--- src/rtl/arbitro_mux_3in.sv ---
// arbitro_mux_3in: round-robin owner of the shared 3-input mux (Req/Last per A,B,C in bits 2,1,0; Gnt one-hot, Sel drives the mux, Valido beat present, Ocupado path granted)
module arbitro_mux_3in #(
  parameter int MAX_BEATS = 8,
  parameter int CW = 4
) (
  input  logic       clk,
  input  logic       reset_n,
  input  logic [2:0] Req,
  input  logic [2:0] Last,
  input  logic       Listo,
  output logic [2:0] Gnt,
  output logic [1:0] Sel,
  output logic       Valido,
  output logic       Ocupado
);
  typedef enum logic {IDLE, GRANT} state_t;
  state_t state_q, state_d;
  logic [2:0] gnt_q, gnt_d;
  logic [1:0] sel_q, sel_d, ptr_q, ptr_d, n1, n2, pick;
  logic [CW-1:0] cnt_q, cnt_d;
  logic go, acc, rel;
  always_comb begin
    n1 = ptr_q == 2'd0 ? 2'd2 : ptr_q - 2'd1;
    n2 = n1 == 2'd0 ? 2'd2 : n1 - 2'd1;
    pick = Req[n1] ? n1 : Req[n2] ? n2 : ptr_q;
    go = state_q == IDLE && |Req;
    Valido = state_q == GRANT && Req[sel_q];
    acc = Valido && Listo;
    rel = state_q == GRANT && (!Req[sel_q] || (acc && (Last[sel_q] || cnt_q == CW'(MAX_BEATS - 1))));
    state_d = go ? GRANT : rel ? IDLE : state_q;
    gnt_d = go ? 3'b001 << pick : rel ? 3'b000 : gnt_q;
    sel_d = go ? pick : sel_q;
    ptr_d = rel ? sel_q : ptr_q;
    cnt_d = go ? '0 : acc ? cnt_q + CW'(1) : cnt_q;
  end
  always_ff @(posedge clk or negedge reset_n)
    if (!reset_n) begin
      state_q <= IDLE;
      gnt_q <= '0;
      sel_q <= '0;
      ptr_q <= 2'd0;
      cnt_q <= '0;
    end else begin
      state_q <= state_d;
      gnt_q <= gnt_d;
      sel_q <= sel_d;
      ptr_q <= ptr_d;
      cnt_q <= cnt_d;
    end
  assign Gnt = gnt_q;
  assign Sel = sel_q;
  assign Ocupado = state_q == GRANT;
endmodule

--- config.mk ---
export PLATFORM = asap7
export DESIGN_NAME = arbitro_mux_3in
export DESIGN_NICKNAME = d
export VERILOG_FILES = /design/src/rtl/arbitro_mux_3in.sv
export SDC_FILE = /design/constraint.sdc
export NUM_CORES = 1
export LEC_CHECK = 0
export BUFFER_PORTS_ARGS = -buffer_cell BUFx2_ASAP7_75t_R
export CAP_MARGIN = 5
export CORE_MARGIN = 3
export CORE_UTILIZATION = 45
export CORNER = WC
export DETAILED_ROUTE_END_ITERATION = 8
export GPL_ROUTABILITY_DRIVEN = 0
export GPL_TIMING_DRIVEN = 0
export PLACE_DENSITY = 0.68
export RECOVER_POWER = 25
export SYNTH_ARGS = -nofsm -noshare
export SYNTH_HDL_FRONTEND = slang
export SYNTH_SLANG_ARGS = --single-unit
--- constraint.sdc ---
# times in ps, capacitances in fF
create_clock -name clk -period 430 [get_ports clk]
set_input_delay 86 -clock clk [delete_from_list [all_inputs] [get_ports clk]]
set_output_delay 86 -clock clk [all_outputs]
set_load 0.5 [all_outputs]
; Word-level counts from Yosys, hierarchy flattened
; Cells that the tools add are included.
[classes]
n_addsub = 3
multipliers = 0
div = 0
magnitude_cmp = 3
eq_ne = 1
shift = 1
mux = 18
bitwise_logic = 1
n_reduce_logical = 13
[ops]
columns = op, count
row1 = "2-bit by 3-bit less-than comparator with 1-bit output, second input constant", 3
row2 = 1-bit binary-select mux with 2-bit select, 4
row3 = 2-bit two-way mux, 4
row4 = 4-bit two-way mux, 2
row5 = 1-bit two-way mux, 6
row6 = 3-bit two-way mux, 2
row7 = 1-bit logical AND, 5
row8 = "4-bit by 1-bit adder with 4-bit output, second input constant", 1
row9 = "4-bit by 3-bit equality test with 1-bit output, second input constant", 1
row10 = 2-bit zero test, 2
row11 = 2-bit nonzero test, 2
row12 = "2-bit by 1-bit subtractor with 2-bit output, second input constant", 2
row13 = 3-bit OR reduction, 1
row14 = "1-bit by 2-bit left shift with 3-bit output, first input constant", 1
row15 = 1-bit logical OR, 2
row16 = 1-bit zero test, 1
row17 = 1-bit NOT, 1
[totals]
regBits = 12
latchBits = 0
ramBits = 0
romBits = 0
n_memories = 0

; Longest topological paths before layout
; Gate-level depths: netlist of the first run.
[logic_depth]
word_depth = 10
depth_mapped = 6
mapped_depth_nobuf = 5

; Worst setup path after synthesis of the first run
; No wires, ideal clock.
[synth_timing]
path_kind = register -> register
from = reg cnt_q[1]
to = reg gnt_q[0] (netlist: Gnt[0])
setup_time_ps = 33.0
arrival_ps = 348.1
t_required_ps = 397.0
slack_ps = 49.0
stages_incl_launch_ff = 7
n_path_buf = 1
period_less_slack_ps = 381.0
path_cell_list = DFFASRHQNx1 -> NOR2x2 -> AO33x2 -> AO21x2 -> AOI22x1 -> AO32x1 -> BUFx3
[synth_between]
elab_chain_cells = 6
[synth_rtl]
columns = item, line
row1 = from (decl), 20  ; logic [CW-1:0] cnt_q, cnt_d;
row2 = from (signal assigned), 48  ; cnt_q <= cnt_d;
row3 = 4-bit by 3-bit equality test with 1-bit output, 29  ; rel = state_q == GRANT && (!Req[sel_q] || (acc && (Last[sel_q] || cnt_q == CW'(MAX_BEATS - 1))));
row4 = 1-bit logical OR, 29
row5 = 1-bit logical AND, 29
row6 = 1-bit logical OR, 29
row7 = 1-bit logical AND, 29
row8 = 2-bit nonzero test (no line), -
row9 = to (signal assigned), 45  ; gnt_q <= gnt_d;
row10 = to (decl), 18  ; logic [2:0] gnt_q, gnt_d;
; No other way between the ends.
; A chain may end at the register's enable or synchronous reset.

; Worst setup path after layout of the first run
[layout_timing]
from = reg sel_q[1] (netlist: Sel[1])
to = out Valido
[layout_between]
elab_chain_cells = 3
[layout_rtl]
columns = item, line
row1 = from (decl), 19  ; logic [1:0] sel_q, sel_d, ptr_q, ptr_d, n1, n2, pick;
row2 = from (signal assigned), 46  ; sel_q <= sel_d;
row3 = 1-bit binary-select mux with 2-bit select, 27  ; Valido = state_q == GRANT && Req[sel_q];
row4 = 1-bit two-way mux (implied by the code), 27
row5 = 1-bit logical AND, 27
row6 = to (decl), 13  ; output logic Valido,
; No other way between the ends. The select of a mux whose other input is x is not followed.

==> summary.md, run 1 <==
| Metric | Value |
|---|---|
| Flops & latches, synth | 12 |
| First-pass GRT wire length | 380 microns |
| Overflow after GRT | 0 |
| DRT antenna net count | 0 |
| Avg Inst Size Synth | 0.137 sq um |
| Hpwl dp | 190 microns |
| Vias in the first global route | 840 |
| Largest net degree at the start of global routing | 13 |
| Post-synth top cells | DFFASRHQNx1, AO21x1, INVx1 |
| Vias | 933 |
| Final setup viols | 2 |
| Top_reg_cell synth | DFFASRHQNx1 |
| Ys Warns | 1 |
| Wirelength per Cell | 1.58 microns |
| Layout filler cell count | 128 |
| Final Max Tran Viols | 0 |
| Final Util | 65.9% |
| Synth top area share | 41.1% |
| Core ar. | 22.6 sq um |
| Starting Density | 49.1% |
| PortBufs | 15 |
| CTS tree | built |
| Yosys cell types | 27 |
| Fin Clk Skew | 4.36 ps |
| Final hold viol count | 0 |
| Std-Cell Rows | 17 |
| Min-Delay Path Class | in2async |
| DRT Wirelength | 247 microns |
| Detailed-route DRC error count | 0 |
| Reg2Reg Depth | 8 |
| Worst setup path class | reg2out |
| CP Max Fanout | 4 |
| Worst-margin pin slew | 115 ps |
| Clock Latency Late Sink | 60 ps |
| R2R Path Start | Sel[1]$_DFFE_PN0P_ |
| I/O pins | 16 |
| Dominant cell type by area after synthesis | DFFASRHQNx1 |
| Crit path launch | Sel[1]$_DFFE_PN0P_ |
| M4 wire length | 23 microns |
| Hold slack | 23.6 ps |
| Die Height | 11.0 microns |
| FF-to-FF End | Gnt[1]$_DFFE_PN0P_ |
| Minimum clock period | 436 ps |
| Final period util | 101% |
| Relative slew slack | 64.1% |
| Drt via density | 5.98 |
| Worst setup path end | Valido |
| Top post-synthesis cells by area | DFFASRHQNx1, AO21x1, AND2x2, AO32x1, OA21x2 |
| Clock H-tree levels | 1 |
| Status | complete, but fails checks |
| Hold Buf Count CTS | 0 |
| Max-Cap Viols | 0 |
| M3 wire length | 129 microns |
| Final Worst Setup Slack | -6.26 ps |
| Die width | 11.0 microns |
| Critical path endpoint category | output pin |
| Clk sink count | 12 |
| Share of layout cells above drive strength 1 | 45.1% |
| GRT Overall Usage | 2.47% |
| DRT iter0 DRCs | 12 |
| Top-count cell post-synth | DFFASRHQNx1 |
| Nets | 132 |
| R2R Setup Slk | -2 ps |
| Violated checks | negative setup slack |
| Critical path startpoint category | register |
| Asr flop ratio synth | 100% |
| Wl on M2 | 76 microns |
| Worst EP required | 344 ps |
| Seq/Total Area, Yosys | 41.1% |
| Leak | 151 nW |
| Final instance area | 14.9 sq um |
| Mapped Cells | 81 |
| Fin cells | 156 |
| Area delta synth->final | 34.3% |
| Reg clk slew, reported paths | 36 ps |
| Cell Pwr Density | 10,600 mW/mm^2 |
| Setup TNS | -8.60 ps |
| Die area | 120 sq um |
| CTS buffer count | 3 |
| Worst vdd rail ir drop | 0.00516 V |
| CTS Root Cell | BUFx2 |
| RSZ-0062 raised after global routing | yes |
| Placed instance count | 141 |
| 1st-pass router iterations | 3 |
| CTS Buffer Depth | 2 |
| Synthesized cell area | 11.1 sq um |
| Critical Path AT | 350 ps |
| ANT cells | 0 |
| Fmax | 2.29 GHz |
| Placed inst area | 13.6 sq um |
routing by layer:
metal	vias to the layer above	GRT usage, %	share of wire (%)
M1	350	-	-
M7	-	0	0
M6	0	0	0
M4	16	1.08	9.3
M2	506	4.44	31
M3	61	5.13	52
M5	0	1.36	7.3
stage by stage:
stage | total power, mW | worst slack (ps)
2_1_floorplan | 0.107 | 49.0
3_3_place_gp | 0.124 | 33.9
3_5_place_dp | 0.124 | 32.6
4_1_cts | 0.150 | -2.01
5_1_grt | 0.164 | -20.4
6_report | 0.157 | -6.26
placed cells by master (no fill, tap or decap), types with 2 or more instances in the layout:
cell | netlist | final
AO221x1 | 2 | 2
AND2x2 | 8 | 8
DFFASRHQNx1 | 12 | 12
AO21x1 | 10 | 10
OA21x2 | 5 | 5
AOI21x1 | 3 | 3
TIEHIx1 | 1 | 12
AND3x1 | 3 | 3
INVx1 | 10 | 10
AND4x1 | 2 | 2
NOR2x1 | 2 | 2
BUFx2 | 0 | 27
BUFx3 | 3 | 5
AO32x1 | 5 | 5
NAND2x1 | 2 | 2
worst max-delay path, stage by stage, from the launching register on:
cell         delay, ps
DFFASRHQNx1        111
AND2x2              44
AO21x1              37
AO21x1              37
AND2x2              34
BUFx3               26
registers in the layout, summed over array words and instances, names as in the netlist:
register	cells
Ocupado	1
Gnt	3
cnt_q	4
Sel	2
ptr_q	2
power breakdown:
| part | leakage [nW] | switching [mW] | internal, mW | total, mW |
|---|---|---|---|---|
| registers | 25.6 | 0.00850 | 0.0351 | 0.0436 |
| clock network | 6.13 | 0.00867 | 0.0117 | 0.0203 |
| logic | 119 | 0.0422 | 0.0511 | 0.0934 |
| total | 151 | 0.0594 | 0.0978 | 0.157 |
cells by family after synthesis:
group | Yosys count | synth area share, %
AO/OA/AOI/OAI | 30 | 30.0
AND/OR/NAND/NOR | 20 | 16.7
buffers and inverters | 17 | 10.1
flip-flops | 12 | 41.1
XOR/XNOR | 1 | 1.58
other | 1 | 0.395
timing repair:
item / 4_1_cts / 5_1_grt
setup buffers: 5 / 6
cloned: 0 / 0
gates resized for setup: 1 / 0
endpoints found under the setup margin: 1 / 4
pin swaps: 2 / 4
cell type report:
type	instances	area, sq um	area share (%)
multi-input combinational	51	5.35	36.0
sequential	12	4.55	30.6
timing repair buffer	26	1.92	13.0
tap	34	0.991	6.67
inverter	13	0.714	4.81
tie	12	0.525	3.53
buffer	4	0.408	2.75
clock buffer	4	0.394	2.65
how the worst min path moves through the flow:
stage               startpoint                   end  slack (ps)  cells after the start
floorplan              reset_n    Gnt[0]$_DFFE_PN0P_          58                      0
CTS                    reset_n  cnt_q[0]$_DFFE_PN0P_          23                      1
detailed placement     reset_n  cnt_q[2]$_DFFE_PN0P_          99                      1
finish                 reset_n  cnt_q[0]$_DFFE_PN0P_          24                      1
global route           reset_n  cnt_q[2]$_DFFE_PN0P_          20                      1
global placement       reset_n  cnt_q[2]$_DFFE_PN0P_          99                      1
Power figures use the tool's default switching activity.
==> inputs of run 2 (changes only) <==
==> config.mk (replaced) <==
export PLATFORM = asap7
export DESIGN_NAME = arbitro_mux_3in
export DESIGN_NICKNAME = d
export VERILOG_FILES = /design/src/rtl/arbitro_mux_3in.sv
export SDC_FILE = /design/constraint.sdc
export NUM_CORES = 1
export LEC_CHECK = 0
export CAP_MARGIN = 5
export CORE_MARGIN = 3
export CORE_UTILIZATION = 45
export CORNER = WC
export DETAILED_ROUTE_END_ITERATION = 8
export DONT_BUFFER_PORTS = 1
export GPL_ROUTABILITY_DRIVEN = 0
export GPL_TIMING_DRIVEN = 0
export RECOVER_POWER = 25
export SKIP_LAST_GASP = 1
export SYNTH_ARGS = -nofsm -noshare
export SYNTH_HDL_FRONTEND = slang
export SYNTH_SLANG_ARGS = --single-unit
==> summary.md, run 2 (same netlist as run 1, synthesis figures left out) <==
| Metric | Value |
|---|---|
| Hpwl dp | 193 microns |
| Die area | 120 sq um |
| Final Util | 58.6% |
| DRT antenna net count | 0 |
| Cell Pwr Density | 10,600 mW/mm^2 |
| Final setup viols | 0 |
| R2R Setup Slk | 23 ps |
| P_sw | 54.7 uW |
| WP buf/inv | 0 |
| Placed instance count | 126 |
| CTS Root Cell | BUFx2 |
| Detailed-route DRC error count | 0 |
| FF-to-FF End | cnt_q[2]$_DFFE_PN0P_ |
| Clock Latency Late Sink | 60 ps |
| I/O pins | 16 |
| ANT cells | 0 |
| Critical path endpoint category | output pin |
| Sequential Power Share | 31.8% |
| Fin cells | 134 |
| Minimum clock period | 426 ps |
| R2R Path Start | Sel[1]$_DFFE_PN0P_ |
| Area delta synth->final | 19.5% |
| Multi-input logic area | 5.35 sq um |
| Fin Clk Skew | 3.96 ps |
| Clock power frac | 14.6% |
| Final instance area | 13.2 sq um |
| Max-Cap Viols | 0 |
| Largest reg by FF count | cnt_q |
| Critical path startpoint category | register |
| Clk sink count | 12 |
| Die width | 11.0 microns |
| Setup TNS | 0 ps |
| Wl on M2 | 76 microns |
| Fmax | 2.35 GHz |
| Vias in the first global route | 750 |
| Vias | 784 |
| Final Max Tran Viols | 0 |
| Die Height | 11.0 microns |
| CTS tree | built |
| CTS Buffer Depth | 2 |
| Final hold viol count | 0 |
| Worst setup path class | reg2out |
| Commonest cells after routing, fill and taps aside | DFFASRHQNx1, TIEHIx1, INVx1, AO21x1, AND2x2 |
| Placed inst area | 12.5 sq um |
| Drt via density | 5.85 |
| Status | complete, no violations |
| Core ar. | 22.6 sq um |
| GRT Overall Usage | 2.40% |
| Clock H-tree levels | 1 |
| 1st-pass router iterations | 4 |
| Register area | 4.55 sq um |
| Overflow after GRT | 0 |
| Final period util | 99.0% |
| Critical Path Max Stage Delay | 123 ps |
| Layout filler cell count | 130 |
| Sw Ratio | 39.2% |
| Max reg flops | 4 |
| Min-Delay Path Class | in2async |
| M3 wire length | 112 microns |
| Worst EP required | 344 ps |
| Std-Cell Rows | 17 |
| Max stage delay cell, worst path | DFFASRHQNx1 |
| M4 wire length | 22 microns |
| Total Power | 140 uW |
| Worst-margin pin slew | 116 ps |
| Crit path max-delay family | flip-flops |
| First-pass GRT wire length | 363 microns |
| DRT iter0 DRCs | 28 |
| CP Max Fanout | 5 |
| Post_cts resized | 0 |
| Starting Density | 49.1% |
| DRT Wirelength | 232 microns |
| Combinational power share | 53.5% |
| CTS buffer count | 3 |
| RSZ-0062 raised after global routing | yes |
| Critical Path AT | 340 ps |
| Relative slew slack | 63.7% |
| Worst vdd rail ir drop | 0.00287 V |
| Internal power | 84.8 uW |
| Worst-path cell chain | AND2x2 > AO21x1 > AO21x1 > AND2x2 |
| Share of layout cells above drive strength 1 | 33.0% |
| PortBufs | 0 |
| Wirelength per Cell | 1.73 microns |
| Largest net degree at the start of global routing | 13 |
| Nets | 110 |
| Reg2Reg Depth | 7 |
| Leak | 125 nW |
| Reg clk slew, reported paths | 36 ps |
run 2: cell types whose count changed in the layout (fill, tap and decap cells not counted), sizes merged:
cell	delta
BUF	-22
run 2: cell type report:
class | instances | area share, %
Multi-Input combinational cell | 51 | 40.5
Timing Repair Buffer | 4 | 2.21
Inverter | 13 | 5.40
Tap cell | 34 | 7.50
Tie cell | 12 | 3.97
Clock buffer | 4 | 2.98
Sequential cell | 12 | 34.4
Buffer | 4 | 3.09
run 2: worst max-delay path by stage:
stage / from / cells past startpoint / endpoint / slack, ps
2_1_floorplan: cnt_q[1]$_DFFE_PN0P_ / 6 / Gnt[0]$_DFFE_PN0P_ / 49
3_3_place_gp: cnt_q[1]$_DFFE_PN0P_ / 6 / Gnt[0]$_DFFE_PN0P_ / 28
3_5_place_dp: cnt_q[1]$_DFFE_PN0P_ / 6 / Gnt[1]$_DFFE_PN0P_ / 27
4_1_cts: Sel[1]$_DFFE_PN0P_ / 4 / Valido / 2
5_1_grt: Sel[1]$_DFFE_PN0P_ / 4 / Valido / -7
6_report: Sel[1]$_DFFE_PN0P_ / 4 / Valido / 4
run 2: what timing repair did:
action	CTS	global route
setup endpoints to repair	1	1
pin swaps	2	1
cloned	0	0
hold buffers	1	0
endpoints found under the hold margin	12	0
setup buffers	2	1
run 2: per-stage QoR:
step	setup slack, ps	hold slack (ps)
final	4.09	23.7
after global routing	-6.93	21.3
after CTS	1.95	22.0
after detailed placement	26.9	58.3
after global placement	27.8	58.3
after floorplan	49.0	57.8
run 2: power by group through the flow:
| stage | Clock [mW] | Combinational [mW] | Sequential [mW] |
|---|---|---|---|
| after floorplan | 0 | 0.0623 | 0.0450 |
| after global placement | 0 | 0.0697 | 0.0464 |
| after detailed placement | 0 | 0.0703 | 0.0465 |
| after CTS | 0.0208 | 0.0743 | 0.0445 |
| after global routing | 0.0214 | 0.0795 | 0.0451 |
| final | 0.0204 | 0.0747 | 0.0444 |
run 2: per-layer routing:
| layer | part of all wire [%] | global-route usage [%] | up-vias |
|---|---|---|---|
| M2 | 33 | 3.99 | 429 |
| M5 | 9.1 | 1.49 | 0 |
| M4 | 9.5 | 1.58 | 15 |
| M3 | 48 | 4.76 | 33 |
| M7 | 0 | 0 | - |
| M6 | 0 | 0 | 0 |
| M1 | - | - | 307 |
run 2: worst reg2reg max path, stage by stage, from the launching register on:
cell and delay [ps]:
DFFASRHQNx1 123, AND2x2 50, AO21x1 36, BUFx2 33, AO32x1 50, BUFx6f 33
NAND2x1 19, AND3x2 41
==> inputs of run 3 (changes only) <==
--- a/config.mk
+++ b/config.mk
@@ -7,12 +7,13 @@
 export LEC_CHECK = 0
 export CAP_MARGIN = 5
 export CORE_MARGIN = 3
-export CORE_UTILIZATION = 45
+export CORE_UTILIZATION = 60
 export CORNER = WC
 export DETAILED_ROUTE_END_ITERATION = 8
 export DONT_BUFFER_PORTS = 1
 export GPL_ROUTABILITY_DRIVEN = 0
 export GPL_TIMING_DRIVEN = 0
+export PLACE_DENSITY = 0.78
 export RECOVER_POWER = 25
 export SKIP_LAST_GASP = 1
 export SYNTH_ARGS = -nofsm -noshare
==> summary.md, run 3 (same netlist as run 1, synthesis figures left out) <==
| Metric | Value |
|---|---|
| Status | complete, no violations |
| Max reg flops | 4 |
| PortBufs | 0 |
| Cell Pwr Density | 10,300 mW/mm^2 |
| Detailed-route DRC error count | 0 |
| Final Max Tran Viols | 0 |
| GR Util M3 | 5.37% |
| Largest net degree at the start of global routing | 13 |
| DRT Wirelength | 235 microns |
| Vias in the first global route | 798 |
| Commonest cells after routing, fill and taps aside | DFFASRHQNx1, TIEHIx1, INVx1, AO21x1, AND2x2 |
| Worst setup path class | reg2out |
| Leak | 121 nW |
| Setup TNS | 0 ps |
| Clk sink count | 12 |
| RSZ-0062 raised after global routing | no |
| CP Max Fanout | 3 |
| Wirelength per Cell | 1.84 microns |
| FF-to-FF End | Gnt[1]$_DFFE_PN0P_ |
| Final hold viol count | 0 |
| Die area | 106 sq um |
| DRT antenna net count | 0 |
| Drt via density | 6.36 |
| Min-Delay Path Class | in2async |
| Share of layout cells above drive strength 1 | 31.6% |
| Critical path startpoint category | register |
| Reg clk slew, reported paths | 33 ps |
| Clock H-tree levels | 1 |
| Reg2Reg Depth | 6 |
| Hpwl dp | 187 microns |
| Fmax | 2.39 GHz |
| CTS Buffer Depth | 2 |
| Die width | 10.3 microns |
| Nets | 109 |
| Vias | 814 |
| Die Height | 10.3 microns |
| Largest reg by FF count | cnt_q |
| Worst-margin pin slew | 118 ps |
| Core ar. | 17.3 sq um |
| Worst EP required | 344 ps |
| Layer with the highest usage | M3 |
| Overflow after GRT | 0 |
| GRT Overall Usage | 2.71% |
| Clock Latency Late Sink | 60 ps |
| Critical Path AT | 332 ps |
| Starting Density | 64.1% |
| DRT iter0 DRCs | 31 |
| Relative slew slack | 63.2% |
| Final instance area | 12.9 sq um |
| Final period util | 97.2% |
| CTS tree | built |
| I/O pins | 16 |
| R2R Path Start | cnt_q[1]$_DFFE_PN0P_ |
| Hold slack | 25.8 ps |
| Worst vdd rail ir drop | 0.00277 V |
| Placed inst area | 12.4 sq um |
| Max-Cap Viols | 0 |
| Area delta synth->final | 16.3% |
| Critical path endpoint category | output pin |
| Std-Cell Rows | 15 |
| GR Layer Usage M2 | 4.35% |
| 1st-pass router iterations | 4 |
| Minimum clock period | 418 ps |
| GR Util M4 | 1.85% |
| CTS Root Cell | BUFx2 |
| Fin Clk Skew | 4.30 ps |
| First-pass GRT wire length | 366 microns |
| Final setup viols | 0 |
| CTS buffer count | 3 |
| ANT cells | 0 |
| R2R Setup Slk | 20 ps |
run 3: cell types whose count changed in the layout (fill, tap and decap cells not counted):
cell   before  now
BUFx2       7    5
BUFx3       3    4
BUFx8       1    0
run 3: report_power, final:
group	total, mW	leakage [nW]	internal, mW	switching, mW
Combinational	0.0749	92.8	0.0375	0.0373
Clock	0.0135	2.83	0.00559	0.00789
Sequential	0.0442	25.6	0.0352	0.00902
Total	0.133	121	0.0782	0.0542
run 3: worst max path at each step:
stage                               endpoint  slack [ps]            startpoint
final                                 Valido          12    Sel[1]$_DFFE_PN0P_
after global routing                  Valido         0.6    Sel[1]$_DFFE_PN0P_
after CTS                             Valido          11    Sel[1]$_DFFE_PN0P_
after detailed placement  Gnt[1]$_DFFE_PN0P_          26  cnt_q[1]$_DFFE_PN0P_
after global placement    Gnt[1]$_DFFE_PN0P_          30  cnt_q[1]$_DFFE_PN0P_
after floorplan           Gnt[0]$_DFFE_PN0P_          49  cnt_q[1]$_DFFE_PN0P_
run 3: what timing repair did:
| item | 4_1_cts | 5_1_grt |
|---|---|---|
| hold endpoints to repair | 12 | 0 |
| gates resized for setup | 0 | 0 |
| hold buffers | 1 | 0 |
| setup buffers | 2 | 0 |
| endpoints found under the setup margin | 1 | 1 |
| pin swaps | 0 | 1 |
run 3: stage by stage:
stage	setup slack [ps]	total power, mW	instances	util, %
after global routing	0.565	0.138	128	74.5
final	12.0	0.133	128	74.5
after global placement	29.9	0.115	122	71.9
after CTS	11.3	0.133	128	74.5
after detailed placement	26.3	0.116	122	71.9
after floorplan	49.0	0.107	92	-
run 3: layout make-up:
class | count | area (sq um)
Sequential cell | 12 | 4.55
Timing Repair Buffer | 3 | 0.233
Multi-Input combinational cell | 51 | 5.35
Tap cell | 30 | 0.875
Buffer | 4 | 0.408
Fill cell | 93 | 4.40
Inverter | 13 | 0.714
Tie cell | 12 | 0.525
Clock buffer | 3 | 0.219
run 3: layer usage:
| metal | routed length, microns | part of all wire, % |
|---|---|---|
| M4 | 28 | 12 |
| M7 | 0 | 0 |
| M6 | 0 | 0 |
| M3 | 120 | 51 |
| M5 | 18 | 7.7 |
| M2 | 68 | 29 |
run 3: worst max-delay path: stages (launching register included):
cell	delay [ps]
DFFASRHQNx1	114
AND2x2	44
AO21x1	41
AO21x1	38
AND2x2	34
